===== config.mk =====
export PLATFORM = ihp-sg13g2
export DESIGN_NAME = add_seq_32bit
export DESIGN_NICKNAME = d
export VERILOG_FILES = /design/src/rtl/add_seq_pkg.sv /design/src/rtl/cla_16bit.sv /design/src/rtl/add_seq_32bit.sv
export SDC_FILE = /design/constraint.sdc
export NUM_CORES = 1
export LEC_CHECK = 0
export BUFFER_PORTS_ARGS = -buffer_cell sg13g2_buf_2
export CAP_MARGIN = 10
export CORE_ASPECT_RATIO = 1.75
export CORE_UTILIZATION = 58
export CTS_CLUSTER_DIAMETER = 120
export DETAILED_ROUTE_END_ITERATION = 16
export HOLD_SLACK_MARGIN = 0.1
export PLACE_DENSITY = 0.82
export SLEW_MARGIN = 20
export SYNTH_ARGS = -nofsm -noshare
export SYNTH_HDL_FRONTEND = slang
export SYNTH_SLANG_ARGS = --single-unit

===== constraint.sdc =====
create_clock -name clk -period 2.8 [get_ports clk]
set_input_delay 0.14 -clock clk [delete_from_list [all_inputs] [get_ports clk]]
set_output_delay 0.14 -clock clk [all_outputs]
set_load 0.01 [all_outputs]

===== src/rtl/add_seq_pkg.sv =====
// Shared widths and FSM state encoding for the sequential 32-bit adder.
package add_seq_pkg;

    localparam int WORD_W = 32;
    localparam int HALF_W = 16;

    typedef enum logic [1:0] {
        IDLE = 2'd0,
        LO   = 2'd1,
        HI   = 2'd2
    } state_e;

endpackage


===== src/rtl/cla_16bit.sv =====
// 16-bit carry-lookahead adder: four 4-bit groups with a second lookahead
// level computing the group carries directly from cin_i.
module cla_16bit (
    input  logic [15:0] a_i,
    input  logic [15:0] b_i,
    input  logic        cin_i,
    output logic [15:0] sum_o,
    output logic        cout_o
);

    logic [15:0] p;
    logic [15:0] g;
    logic [3:0]  gp;
    logic [3:0]  gg;
    logic [4:0]  gc;
    logic [15:0] c;

    always_comb begin
        p = a_i ^ b_i;
        g = a_i & b_i;

        for (int j = 0; j < 4; j++) begin
            gp[j] = &p[4*j +: 4];
            gg[j] = g[4*j+3]
                  | (p[4*j+3] & g[4*j+2])
                  | (p[4*j+3] & p[4*j+2] & g[4*j+1])
                  | (p[4*j+3] & p[4*j+2] & p[4*j+1] & g[4*j]);
        end

        // Group carries are flattened so no carry ripples between groups.
        gc[0] = cin_i;
        gc[1] = gg[0] | (gp[0] & cin_i);
        gc[2] = gg[1] | (gp[1] & gg[0]) | (gp[1] & gp[0] & cin_i);
        gc[3] = gg[2] | (gp[2] & gg[1]) | (gp[2] & gp[1] & gg[0])
              | (gp[2] & gp[1] & gp[0] & cin_i);
        gc[4] = gg[3] | (gp[3] & gg[2]) | (gp[3] & gp[2] & gg[1])
              | (gp[3] & gp[2] & gp[1] & gg[0])
              | (gp[3] & gp[2] & gp[1] & gp[0] & cin_i);

        c = '0;
        for (int j = 0; j < 4; j++) begin
            c[4*j]   = gc[j];
            c[4*j+1] = g[4*j]   | (p[4*j]   & gc[j]);
            c[4*j+2] = g[4*j+1] | (p[4*j+1] & g[4*j])   | (p[4*j+1] & p[4*j] & gc[j]);
            c[4*j+3] = g[4*j+2] | (p[4*j+2] & g[4*j+1]) | (p[4*j+2] & p[4*j+1] & g[4*j])
                     | (p[4*j+2] & p[4*j+1] & p[4*j] & gc[j]);
        end

        sum_o  = p ^ c;
        cout_o = gc[4];
    end

endmodule


===== src/rtl/add_seq_32bit.sv =====
// Sequential 32-bit adder reusing one 16-bit CLA for the low then high half.
// Optional ovf output (signed overflow) is enabled by defining ADD_SEQ_OVF_EN.
module add_seq_32bit
    import add_seq_pkg::*;
(
    input  logic              clk,
    input  logic              rst,
    input  logic              start,
    input  logic              carry_start,
    input  logic [WORD_W-1:0] a,
    input  logic [WORD_W-1:0] b,
    output logic              ready,
    output logic [WORD_W-1:0] sum,
    output logic              carry_out,
    output logic              done
`ifdef ADD_SEQ_OVF_EN
    ,
    output logic              ovf
`endif
);

    state_e              state_q;
    state_e              state_d;
    logic [WORD_W-1:0]   a_q;
    logic [WORD_W-1:0]   b_q;
    logic                cin_q;
    logic [HALF_W-1:0]   lo_sum_q;
    logic                carry_q;
    logic [WORD_W-1:0]   sum_q;
    logic                co_q;
    logic                done_q;

    logic [HALF_W-1:0]   cla_a;
    logic [HALF_W-1:0]   cla_b;
    logic                cla_cin;
    logic [HALF_W-1:0]   cla_sum;
    logic                cla_cout;

    // Handshake: a request is taken on any rising edge where start=1 and
    // ready=1 (IDLE); start is a don't-care whenever ready=0.
    always_comb begin
        state_d = state_q;
        case (state_q)
            IDLE:    if (start) state_d = LO;
            LO:      state_d = HI;
            HI:      state_d = IDLE;
            default: state_d = IDLE;
        endcase
    end

    // The single adder sees the high halves and the stored carry only in HI.
    always_comb begin
        if (state_q == HI) begin
            cla_a   = a_q[WORD_W-1:HALF_W];
            cla_b   = b_q[WORD_W-1:HALF_W];
            cla_cin = carry_q;
        end else begin
            cla_a   = a_q[HALF_W-1:0];
            cla_b   = b_q[HALF_W-1:0];
            cla_cin = cin_q;
        end
    end

    cla_16bit u_cla (
        .a_i    (cla_a),
        .b_i    (cla_b),
        .cin_i  (cla_cin),
        .sum_o  (cla_sum),
        .cout_o (cla_cout)
    );

`ifdef ADD_SEQ_OVF_EN
    logic ovf_q;
`endif

    always_ff @(posedge clk) begin
        if (rst) begin
            state_q  <= IDLE;
            a_q      <= '0;
            b_q      <= '0;
            cin_q    <= 1'b0;
            lo_sum_q <= '0;
            carry_q  <= 1'b0;
            sum_q    <= '0;
            co_q     <= 1'b0;
            done_q   <= 1'b0;
`ifdef ADD_SEQ_OVF_EN
            ovf_q    <= 1'b0;
`endif
        end else begin
            state_q <= state_d;
            done_q  <= 1'b0;
            case (state_q)
                IDLE: begin
                    if (start) begin
                        a_q   <= a;
                        b_q   <= b;
                        cin_q <= carry_start;
                    end
                end
                LO: begin
                    lo_sum_q <= cla_sum;
                    carry_q  <= cla_cout;
                end
                HI: begin
                    sum_q  <= {cla_sum, lo_sum_q};
                    co_q   <= cla_cout;
                    done_q <= 1'b1;
`ifdef ADD_SEQ_OVF_EN
                    ovf_q  <= (a_q[WORD_W-1] == b_q[WORD_W-1]) &&
                              (cla_sum[HALF_W-1] != a_q[WORD_W-1]);
`endif
                end
                default: ;
            endcase
        end
    end

    assign ready     = (state_q == IDLE);
    assign sum       = sum_q;
    assign carry_out = co_q;
    assign done      = done_q;
`ifdef ADD_SEQ_OVF_EN
    assign ovf       = ovf_q;
`endif

endmodule


==> flow_summary.yaml, run 1 <==
outcome:
  outcome: "finished with violations"
  violations: "fanout limit"
layout:
  final_nets: 1206
  area_growth_syn_to_layout_pct: 36.8
  final_cell_mix: "nand2_1, a21oi_1, dfrbpq_1, tiehi, buf_2"
  diodes: 0
  drive_gt1_share_pct: 14.5
  final_common_cell: "nand2_1"
  fillers: 772
floorplanning:
  die_w_microns: 143
  nWellTaps: 0
  rows: 49
  coreArea_sq_um: 20000
  start_util_pct: 59.7
  die_h_microns: 225
  dieArea_sq_um: 32300
  ioPinCount: 103
synthesis:
  yosys_warnings: 1
  synth_comb_area_leader: "simple AND/OR/NAND/NOR gates"
  syn_inst: 794
  netlist_area_sq_um: 11900
  post_synth.cell_area_avg_sq_um: 15.0
  netlist.area_leader.share_pct: 48.4
  synth_compound_area_share_pct: 14.2
  synth_cell_type_count: 35
  muxShareOfSynthArea_pct: 1.55
  synth.largest_area_cell: "dfrbpq_1"
  synth-simple-area-share_pct: 24.4
  synth_top_flop_cell: "dfrbpq_1"
  synthTopCellsByArea: "dfrbpq_1, nand2_1, a21oi_1"
  postSynthRegisterBits: 118
  synth_xor_xnor_area_share_pct: 6.44
  ys_seq_area_share_pct: 48.4
sta:
  finalCriticalPeriod_ns: 2.60
  hold_violations: 0
  finalMaxSlewViolations: 0
  setup_viol: 0
  relSlewSlack_pct: 85.0
  fin_crit_sh_pct: 92.8
  tightestPinTransition_ns: 0.377
  max_freq_mhz: 385
  rsz0062_at_grt: "no"
  drv_fanout: 1
  skew_ns: 0.00612
  fin_setup_tns_ns: 0
  fin_ws_ns: 0.201
critical_path:
  cp-start-kind: "flip-flop"
  cp_data_arrival_time_ns: 2.85
  reg2reg_depth: 14
  rrSetupSlack_ns: 0.20
  r2r_start: "state_q[0]"
  cp.required_ns: 3.05
  criticalPathCategory: "reg -> reg"
  rr_endpoint: "carry_out"
  startpoint: "state_q[0]"
  worstPathMaxFanout: 8
  end_kind: "flip-flop"
global_route:
  antenna_found_initial: 0
  grt_start_max_net_pins: 17
  overflow: 0
  grt_pass1_vias: 6421
  grt_usage_pct: 11.6
  grt_pass1_wl_microns: 42500
job:
  drv_cap: 0
clock_tree:
  cts_tree: "done"
  path_clk_slew_ns: 0.02
  cts_max_path_buffers: 3
  clock_sinks: 118
  cts_root_buf: "buf_8"
  ctsHtreeMaxLevel: 5
  cts-resized-gates: 0
  numCtsBuffers: 49
  clk-insertion-delay-late_ns: 0.37
place:
  place.gp.congestion: 0.532
  io_buffers: 102
  dp_hpwl_microns: 18400
  preCtsSetupSlack_ns: 0.147
drt:
  drtIter0Drc: 445
  dr.pass1.iters: 4
  avgRoutedWirePerCell_microns: 23.7
  drt_wl_total_microns: 27200
  dr_total_vias: 6564
  drc: 0
  vias_per_cell: 5.73
  ant_nets: 0
power_and_ir_drop:
  p_leak_nw: 358
  seq_power_share_pct: 46.7
  p_per_area_nw_per_um2: 319
  switching_share_pct: 18.2
  ir_drop_v: 0.00399
  power.switching_w: 0.000948
  p_int_w: 0.00427
  clockPowerShare_pct: 45.6
  pwr-share-comb_pct: 7.7
min_path:
  hp-class: "reg -> reg"
  whs_endpoint: "sum[28]"
  hp-start: "sum[28]"
  whs_path_depth: 2
registers in the layout (all words and copies together), names as in the netlist:
signal	cells
state_q	2
lo_sum_q	16
carry_q	1
done	1
carry_out	1
a_q	32
sum	32
b_q	32
cin_q	1
metrics by stage:
step / utilization, % / power [W] / std cells / hold WS [ns] / area, sq um
after floorplan: - / 0.00267 / 911 / 0.246 / 12800
after global placement: 68.2 / 0.00277 / 1014 / 0.280 / 13600
after detailed placement: 68.2 / 0.00277 / 1014 / 0.286 / 13600
after CTS: 81.5 / 0.00520 / 1140 / 0.290 / 16300
after global routing: 81.7 / 0.00536 / 1146 / 0.304 / 16300
final: 81.7 / 0.00522 / 1146 / 0.291 / 16300
worst max-delay path by stage:
stage	to	slack, ns
floorplan	carry_out	0.70
global placement	carry_out	0.24
detailed placement	carry_out	0.15
CTS	carry_out	0.14
global route	carry_out	0.004
finish	carry_out	0.20
power by group through the flow:
stage / clock (W) / sequential, W / combinational [W]
global placement: 0 / 0.00245 / 0.000318
global route: 0.00248 / 0.00244 / 0.000441
floorplan: 0 / 0.00243 / 0.000233
CTS: 0.00238 / 0.00243 / 0.000386
finish: 0.00238 / 0.00244 / 0.000401
detailed placement: 0 / 0.00245 / 0.000325
Yosys cell counts, types with 3 or more instances:
library cell    n
a221oi_1       11
nand2_1       209
nand4_1         4
a22oi_1         6
or2_1           7
nand2b_1        4
a21oi_1       125
nor3_1         25
nand3_1        18
nor2_1         60
xnor2_1        38
o21ai_1        28
xor2_1         15
buf_1          50
and2_1         11
or3_1           4
nor4_1          4
inv_1          15
and3_1          6
mux2_1          8
buf_8           3
buf_2           4
a21o_1          4
dfrbpq_1      118
final cells by class:
class	count	area, sq um	share of cell area, %
multi-input combinational	602	5560	34.0
clock inverter	10	54.4	0.333
clock buffer	49	1500	9.21
inverter	15	81.6	0.500
timing repair buffer	234	2500	15.3
sequential	118	5780	35.4
tie	118	856	5.24
timing repair:
item,4_1_cts,5_1_grt
hold endpoints to repair,71,0
setup buffers,0,6
hold buffers,67,0
setup endpoints to repair,0,5
worst max-delay path, stage by stage, from the launching register on:
cell	delay, ns
dfrbpq_1	0.21
nand2b_2	0.19
buf_1	0.11
mux2_2	0.15
nand3_1	0.16
a221oi_1	0.38
a221oi_1	0.21
nor4_2	0.22
a221oi_1	0.15
a221oi_1	0.16
buf_2	0.13
nor2b_2	0.07
o21ai_1	0.16
o21ai_1	0.10
nor2b_1	0.08
metal layers:
layer   share of wire, %  track usage (%)  up-vias  wire length [microns]
Metal3                37             15.1      252                  10100
Metal4               6.2            0.478        2                   1700
Metal5             0.026                0        -                      7
Metal1                 -                -     3328                      -
Metal2                57             32.3     2982                  15400
logic make-up after synthesis:
kind of cell	after synthesis
compound gates	176
xor+xnor	53
buf+inv	73
flops	118
mux	10
other cells	1
simple gates	363
Note: power is estimated with default switching activity, not from simulation.
==> run 2: changes to the inputs <==
--- a/config.mk
+++ b/config.mk
@@ -13,6 +13,7 @@
 export DETAILED_ROUTE_END_ITERATION = 16
 export HOLD_SLACK_MARGIN = 0.1
 export PLACE_DENSITY = 0.82
+export SETUP_SLACK_MARGIN = 0.3
 export SLEW_MARGIN = 20
 export SYNTH_ARGS = -nofsm -noshare
 export SYNTH_HDL_FRONTEND = slang
==> flow_summary.yaml, run 2 (synthesis gave the netlist of run 1 again) <==
place:
  place.gp.congestion: 0.532
  placed_cells: 1014
  placedInstanceArea_sq_um: 13600
  io_buffers: 102
  dp_hpwl_microns: 18400
layout:
  drive_gt1_share_pct: 15.0
  final_cell_mix: "nand2_1, a21oi_1, tiehi"
  final_nets: 1235
  final_common_cell: "nand2_1"
  final_cells: 1175
  area_growth_syn_to_layout_pct: 39.3
  diodes: 0
  fillers: 736
  fin_area_sq_um: 16600
sta:
  drv_fanout: 1
  setup_viol: 0
  fin_setup_tns_ns: 0
  finalMaxSlewViolations: 0
  fin_crit_sh_pct: 88.2
  finalCriticalPeriod_ns: 2.47
  hold_slack_ns: 0.291
  skew_ns: 0.00599
  tightestPinTransition_ns: 0.304
  hold_violations: 0
  relSlewSlack_pct: 87.9
  max_freq_mhz: 405
  rsz0062_at_grt: "no"
critical_path:
  worstPathCellList: "nor2b_2, buf_4, buf_2, o21ai_1, o21ai_1, a221oi_1, buf_1, nor4_1, a221oi_1, a221oi_1, nor2b_2, buf_1, nor3_1, nor3_1, a21oi_1"
  cpPeakStageDelay_ns: 0.28
  cp_data_arrival_time_ns: 2.71
  end_kind: "flip-flop"
  cp.required_ns: 3.04
  startpoint: "state_q[1]"
  worstPathMaxFanout: 8
  r2r_start: "state_q[1]"
  criticalPathCategory: "reg -> reg"
  cp-start-kind: "flip-flop"
  crit_path_frequent_cell: "a221oi_1"
  critPathSlowestCell: "o21ai_1"
min_path:
  hp-start: "sum[28]"
  hp-class: "reg -> reg"
global_route:
  overflow: 0
  grtUsagemetal2_pct: 32.4
  busiest_layer: "Metal2"
  grt_pass1_wl_microns: 42600
  metal4_usage_pct: 0.588
  grt_usage_pct: 11.6
  grt_pass1_vias: 6436
  antenna_found_initial: 0
  grt_start_max_net_pins: 17
  metal3_usage_pct: 15.1
power_and_ir_drop:
  power_w: 0.00523
  ir_drop_v: 0.00300
  p_leak_nw: 348
  p_per_area_nw_per_um2: 314
drt:
  drc: 0
  dr.pass1.iters: 5
  avgRoutedWirePerCell_microns: 23.8
  drt_wl_total_microns: 28000
  vias_per_cell: 5.77
  dr_total_vias: 6774
  drtIter0Drc: 477
  ant_nets: 0
floorplanning:
  ioPinCount: 103
  start_util_pct: 59.7
  coreArea_sq_um: 20000
  die_h_microns: 225
  rows: 49
  nWellTaps: 0
  die_w_microns: 143
  dieArea_sq_um: 32300
job:
  drv_cap: 0
clock_tree:
  cts_max_path_buffers: 3
  path_clk_slew_ns: 0.02
  numCtsBuffers: 49
  cts_tree: "done"
  clock_sinks: 118
  ctsHtreeMaxLevel: 5
  clk-insertion-delay-late_ns: 0.37
  cts_root_buf: "buf_8"
outcome:
  violations: "fanout limit"
  outcome: "finished with violations"
==> run 2: cell types whose count changed in the layout (fill, tap and decap cells not counted) <==
| cell | previous run | this run |
|---|---|---|
| buf_1 | 61 | 84 |
| buf_2 | 105 | 107 |
| buf_4 | 1 | 2 |
| buf_8 | 33 | 36 |
| dfrbpq_1 | 118 | 116 |
| dfrbpq_2 | 0 | 2 |
| nor4_1 | 4 | 2 |
| nor4_2 | 2 | 4 |
==> run 2: metrics by stage <==
step                      util [%]  setup WS, ns
after global routing          83.2         0.166
final                         83.2         0.330
after global placement        68.2         0.245
after floorplan                  -         0.704
after detailed placement      68.2         0.147
after CTS                     81.5         0.304
==> run 2: final cells by class <==
class / count / area [sq um] / share of cell area [%]
Clock buffer: 49 / 1500 / 9.04
Inverter: 15 / 81.6 / 0.491
Sequential cell: 118 / 5780 / 34.8
Timing Repair Buffer: 263 / 2770 / 16.7
Clock inverter: 10 / 54.4 / 0.327
Multi-Input combinational cell: 602 / 5580 / 33.5
Tie cell: 118 / 856 / 5.15
==> run 2: critical path, delay by kind of cell (launching register included) <==
| kind | cells | cell delay [ns] |
|---|---|---|
| buf+inv | 4 | 0.47 |
| compound gates | 6 | 1.01 |
| flops | 1 | 0.21 |
| simple gates | 5 | 0.63 |
==> run 2: power by group <==
group | total (W) | switching (W) | internal, W
logic | 0.000412 | 0.000220 | 0.000192
registers | 0.00244 | 0.0000533 | 0.00238
clock network | 0.00238 | 0.000680 | 0.00170
==> run 2: final timing paths <==
check / endpoint / cells past startpoint / slack [ns]
worst min register to register: sum[28] / 2 / 0.29
worst min-delay path: sum[28] / 2 / 0.29
worst max-delay path: lo_sum_q[14] / 15 / 0.33
worst max register to register: lo_sum_q[14] / 15 / 0.33
==> run 2: timing repair <==
item                                    4_1_cts  5_1_grt
gates resized for setup                       0       10
hold endpoints to repair                     71        0
setup buffers                                 2       33
pin swaps                                     6       14
endpoints found under the setup margin        7       12
hold buffers                                 67        0
==> run 2: per-layer routing <==
layer | part of all wire (%) | routed length (microns)
Metal4 | 6.9 | 1930
Metal3 | 37 | 10300
Metal5 | 0.050 | 14
Metal2 | 56 | 15700
==> run 3: changes to the inputs <==
--- a/config.mk
+++ b/config.mk
@@ -12,7 +12,7 @@
 export CTS_CLUSTER_DIAMETER = 120
 export DETAILED_ROUTE_END_ITERATION = 16
 export HOLD_SLACK_MARGIN = 0.1
-export PLACE_DENSITY = 0.82
+export PLACE_DENSITY = 0.81
 export SETUP_SLACK_MARGIN = 0.3
 export SLEW_MARGIN = 20
 export SYNTH_ARGS = -nofsm -noshare
==> constraint.sdc (replaced) <==
create_clock -name clk -period 2.5 [get_ports clk]
set_input_delay 0.25 -clock clk [delete_from_list [all_inputs] [get_ports clk]]
set_output_delay 0.25 -clock clk [all_outputs]
set_load 0.01 [all_outputs]
==> flow_summary.yaml, run 3 (synthesis gave the netlist of run 1 again) <==
outcome:
  outcome: "finished with violations"
  violations: "fanout limit"
critical_path:
  criticalPathCategory: "reg -> reg"
  cpPeakStageDelay_ns: 0.25
  worstPathMaxFanout: 8
  cp.required_ns: 2.74
  critPathSlowestCell: "a221oi_1"
  cp-start-kind: "flip-flop"
  cp_data_arrival_time_ns: 2.63
  end_kind: "flip-flop"
  worstPathCellList: "nand2b_2, buf_8, buf_8, buf_8, mux2_2, a21oi_2, o21ai_1, buf_1, a221oi_1, buf_1, buf_1, nor4_1, nor3_1, a21o_1, and2_1, a21oi_1, xor2_1, a21oi_1"
global_route:
  overflow: 0
  grt_pass1_vias: 6412
  antenna_found_initial: 0
  grt_usage_pct: 11.3
  grt_pass1_wl_microns: 42000
  grt_start_max_net_pins: 17
min_path:
  hp-class: "in -> reg"
sta:
  hold_violations: 0
  fin_crit_sh_pct: 95.3
  tightestPinTransition_ns: 0.316
  relSlewSlack_pct: 87.4
  setup_viol: 0
  max_freq_mhz: 420
  skew_ns: 0.0101
  drv_fanout: 1
  fin_setup_tns_ns: 0
  hold_slack_ns: 0.114
  finalCriticalPeriod_ns: 2.38
  finalMaxSlewViolations: 0
  rsz0062_at_grt: "yes"
drt:
  vias_per_cell: 5.68
  drtIter0Drc: 378
  drt_wl_total_microns: 27500
  dr.pass1.iters: 4
  drc: 0
  ant_nets: 0
  avgRoutedWirePerCell_microns: 23.3
  dr_total_vias: 6696
floorplanning:
  nWellTaps: 0
  ioPinCount: 103
  die_w_microns: 143
  rows: 49
  coreArea_sq_um: 20000
  die_h_microns: 225
  start_util_pct: 59.7
  dieArea_sq_um: 32300
clock_tree:
  numCtsBuffers: 49
  path_clk_slew_ns: 0.02
  cts_tree: "done"
  clk-insertion-delay-late_ns: 0.37
  cts_max_path_buffers: 3
  ctsHtreeMaxLevel: 5
  clock_sinks: 118
  cts_root_buf: "buf_8"
power_and_ir_drop:
  ir_drop_v: 0.00895
  p_leak_nw: 334
  p_per_area_nw_per_um2: 350
  power.switching_w: 0.00105
  p_int_w: 0.00479
  power_w: 0.00584
  switching_share_pct: 18.0
  pwr-share-comb_pct: 7.9
  clockPowerShare_pct: 45.4
  seq_power_share_pct: 46.7
layout:
  multiInputGateArea_sq_um: 5620
  final_common_cell: "nand2_1"
  fillers: 771
  final_cell_mix: "nand2_1, a21oi_1, tiehi"
  area_growth_syn_to_layout_pct: 39.9
  final_nets: 1239
  seq_area_sq_um: 5780
  drive_gt1_share_pct: 15.9
  diodes: 0
place:
  place.gp.congestion: 0.537
  io_buffers: 102
  dp_hpwl_microns: 18400
job:
  drv_cap: 0
[run 3: cell count changes in the layout (fill, tap and decap cells not counted), sizes merged]
| cell | delta |
|---|---|
| buf | +6 |
| dlygate4sd3 | -2 |
[run 3: path summary, 6_finish.rpt]
| path | startpoint | end | slack, ns | depth (start not counted) |
|---|---|---|---|---|
| worst max-delay path | state_q[0] | sum[30] | 0.12 | 18 |
| worst min-delay path | a[13] | a_q[13] | 0.11 | 3 |
| worst max register to register | state_q[0] | sum[30] | 0.12 | 18 |
| worst min register to register | sum[23] | sum[23] | 0.29 | 2 |
[run 3: layout make-up]
cell class | instances | area share [%]
sequential | 118 | 34.6
multi-input combinational | 602 | 33.6
timing repair buffer | 267 | 16.8
clock buffer | 49 | 9.00
tie | 118 | 5.13
inverter | 15 | 0.489
clock inverter | 10 | 0.326
[run 3: power by group through the flow]
| stage | registers [W] | logic [W] | clock network [W] |
|---|---|---|---|
| floorplan | 0.00272 | 0.000261 | 0 |
| global placement | 0.00274 | 0.000358 | 0 |
| global route | 0.00273 | 0.000508 | 0.00277 |
| finish | 0.00273 | 0.000463 | 0.00265 |
| CTS | 0.00273 | 0.000439 | 0.00266 |
| detailed placement | 0.00274 | 0.000364 | 0 |
[run 3: what timing repair did]
action                                 4_1_cts  5_1_grt
pin swaps                                   14       14
setup buffers                               21       11
gates resized for setup                      8       10
endpoints found under the hold margin       64        0
hold buffers                                65        0
setup endpoints to repair                   14       14
[run 3: worst max-delay path, delay by kind of cell (launching register included)]
family          cells  cell delay (ns)
compound gates      6             0.81
buf+inv             6             0.56
simple gates        4             0.44
flops               1             0.18
mux                 1             0.15
xor+xnor            1             0.13
[run 3: routing by layer]
metal	GRT usage, %	up-vias	share of wire, %	wire, microns
Metal5	0	-	0.018	5
Metal3	15.0	251	38	10400
Metal1	-	3395	-	-
Metal4	0.191	3	5.6	1530
Metal2	31.4	3047	56	15500
[run 3: through the flow]
stage                     std cells  utilization [%]  area, sq um  setup WS (ns)
after floorplan                 911                -        12800          0.404
after global placement         1023             68.6        13700         0.0482
after detailed placement       1023             68.6        13700        -0.0447
after CTS                      1168             82.8        16600          0.298
after global routing           1179             83.5        16700        -0.0192
final                          1179             83.5        16700          0.117
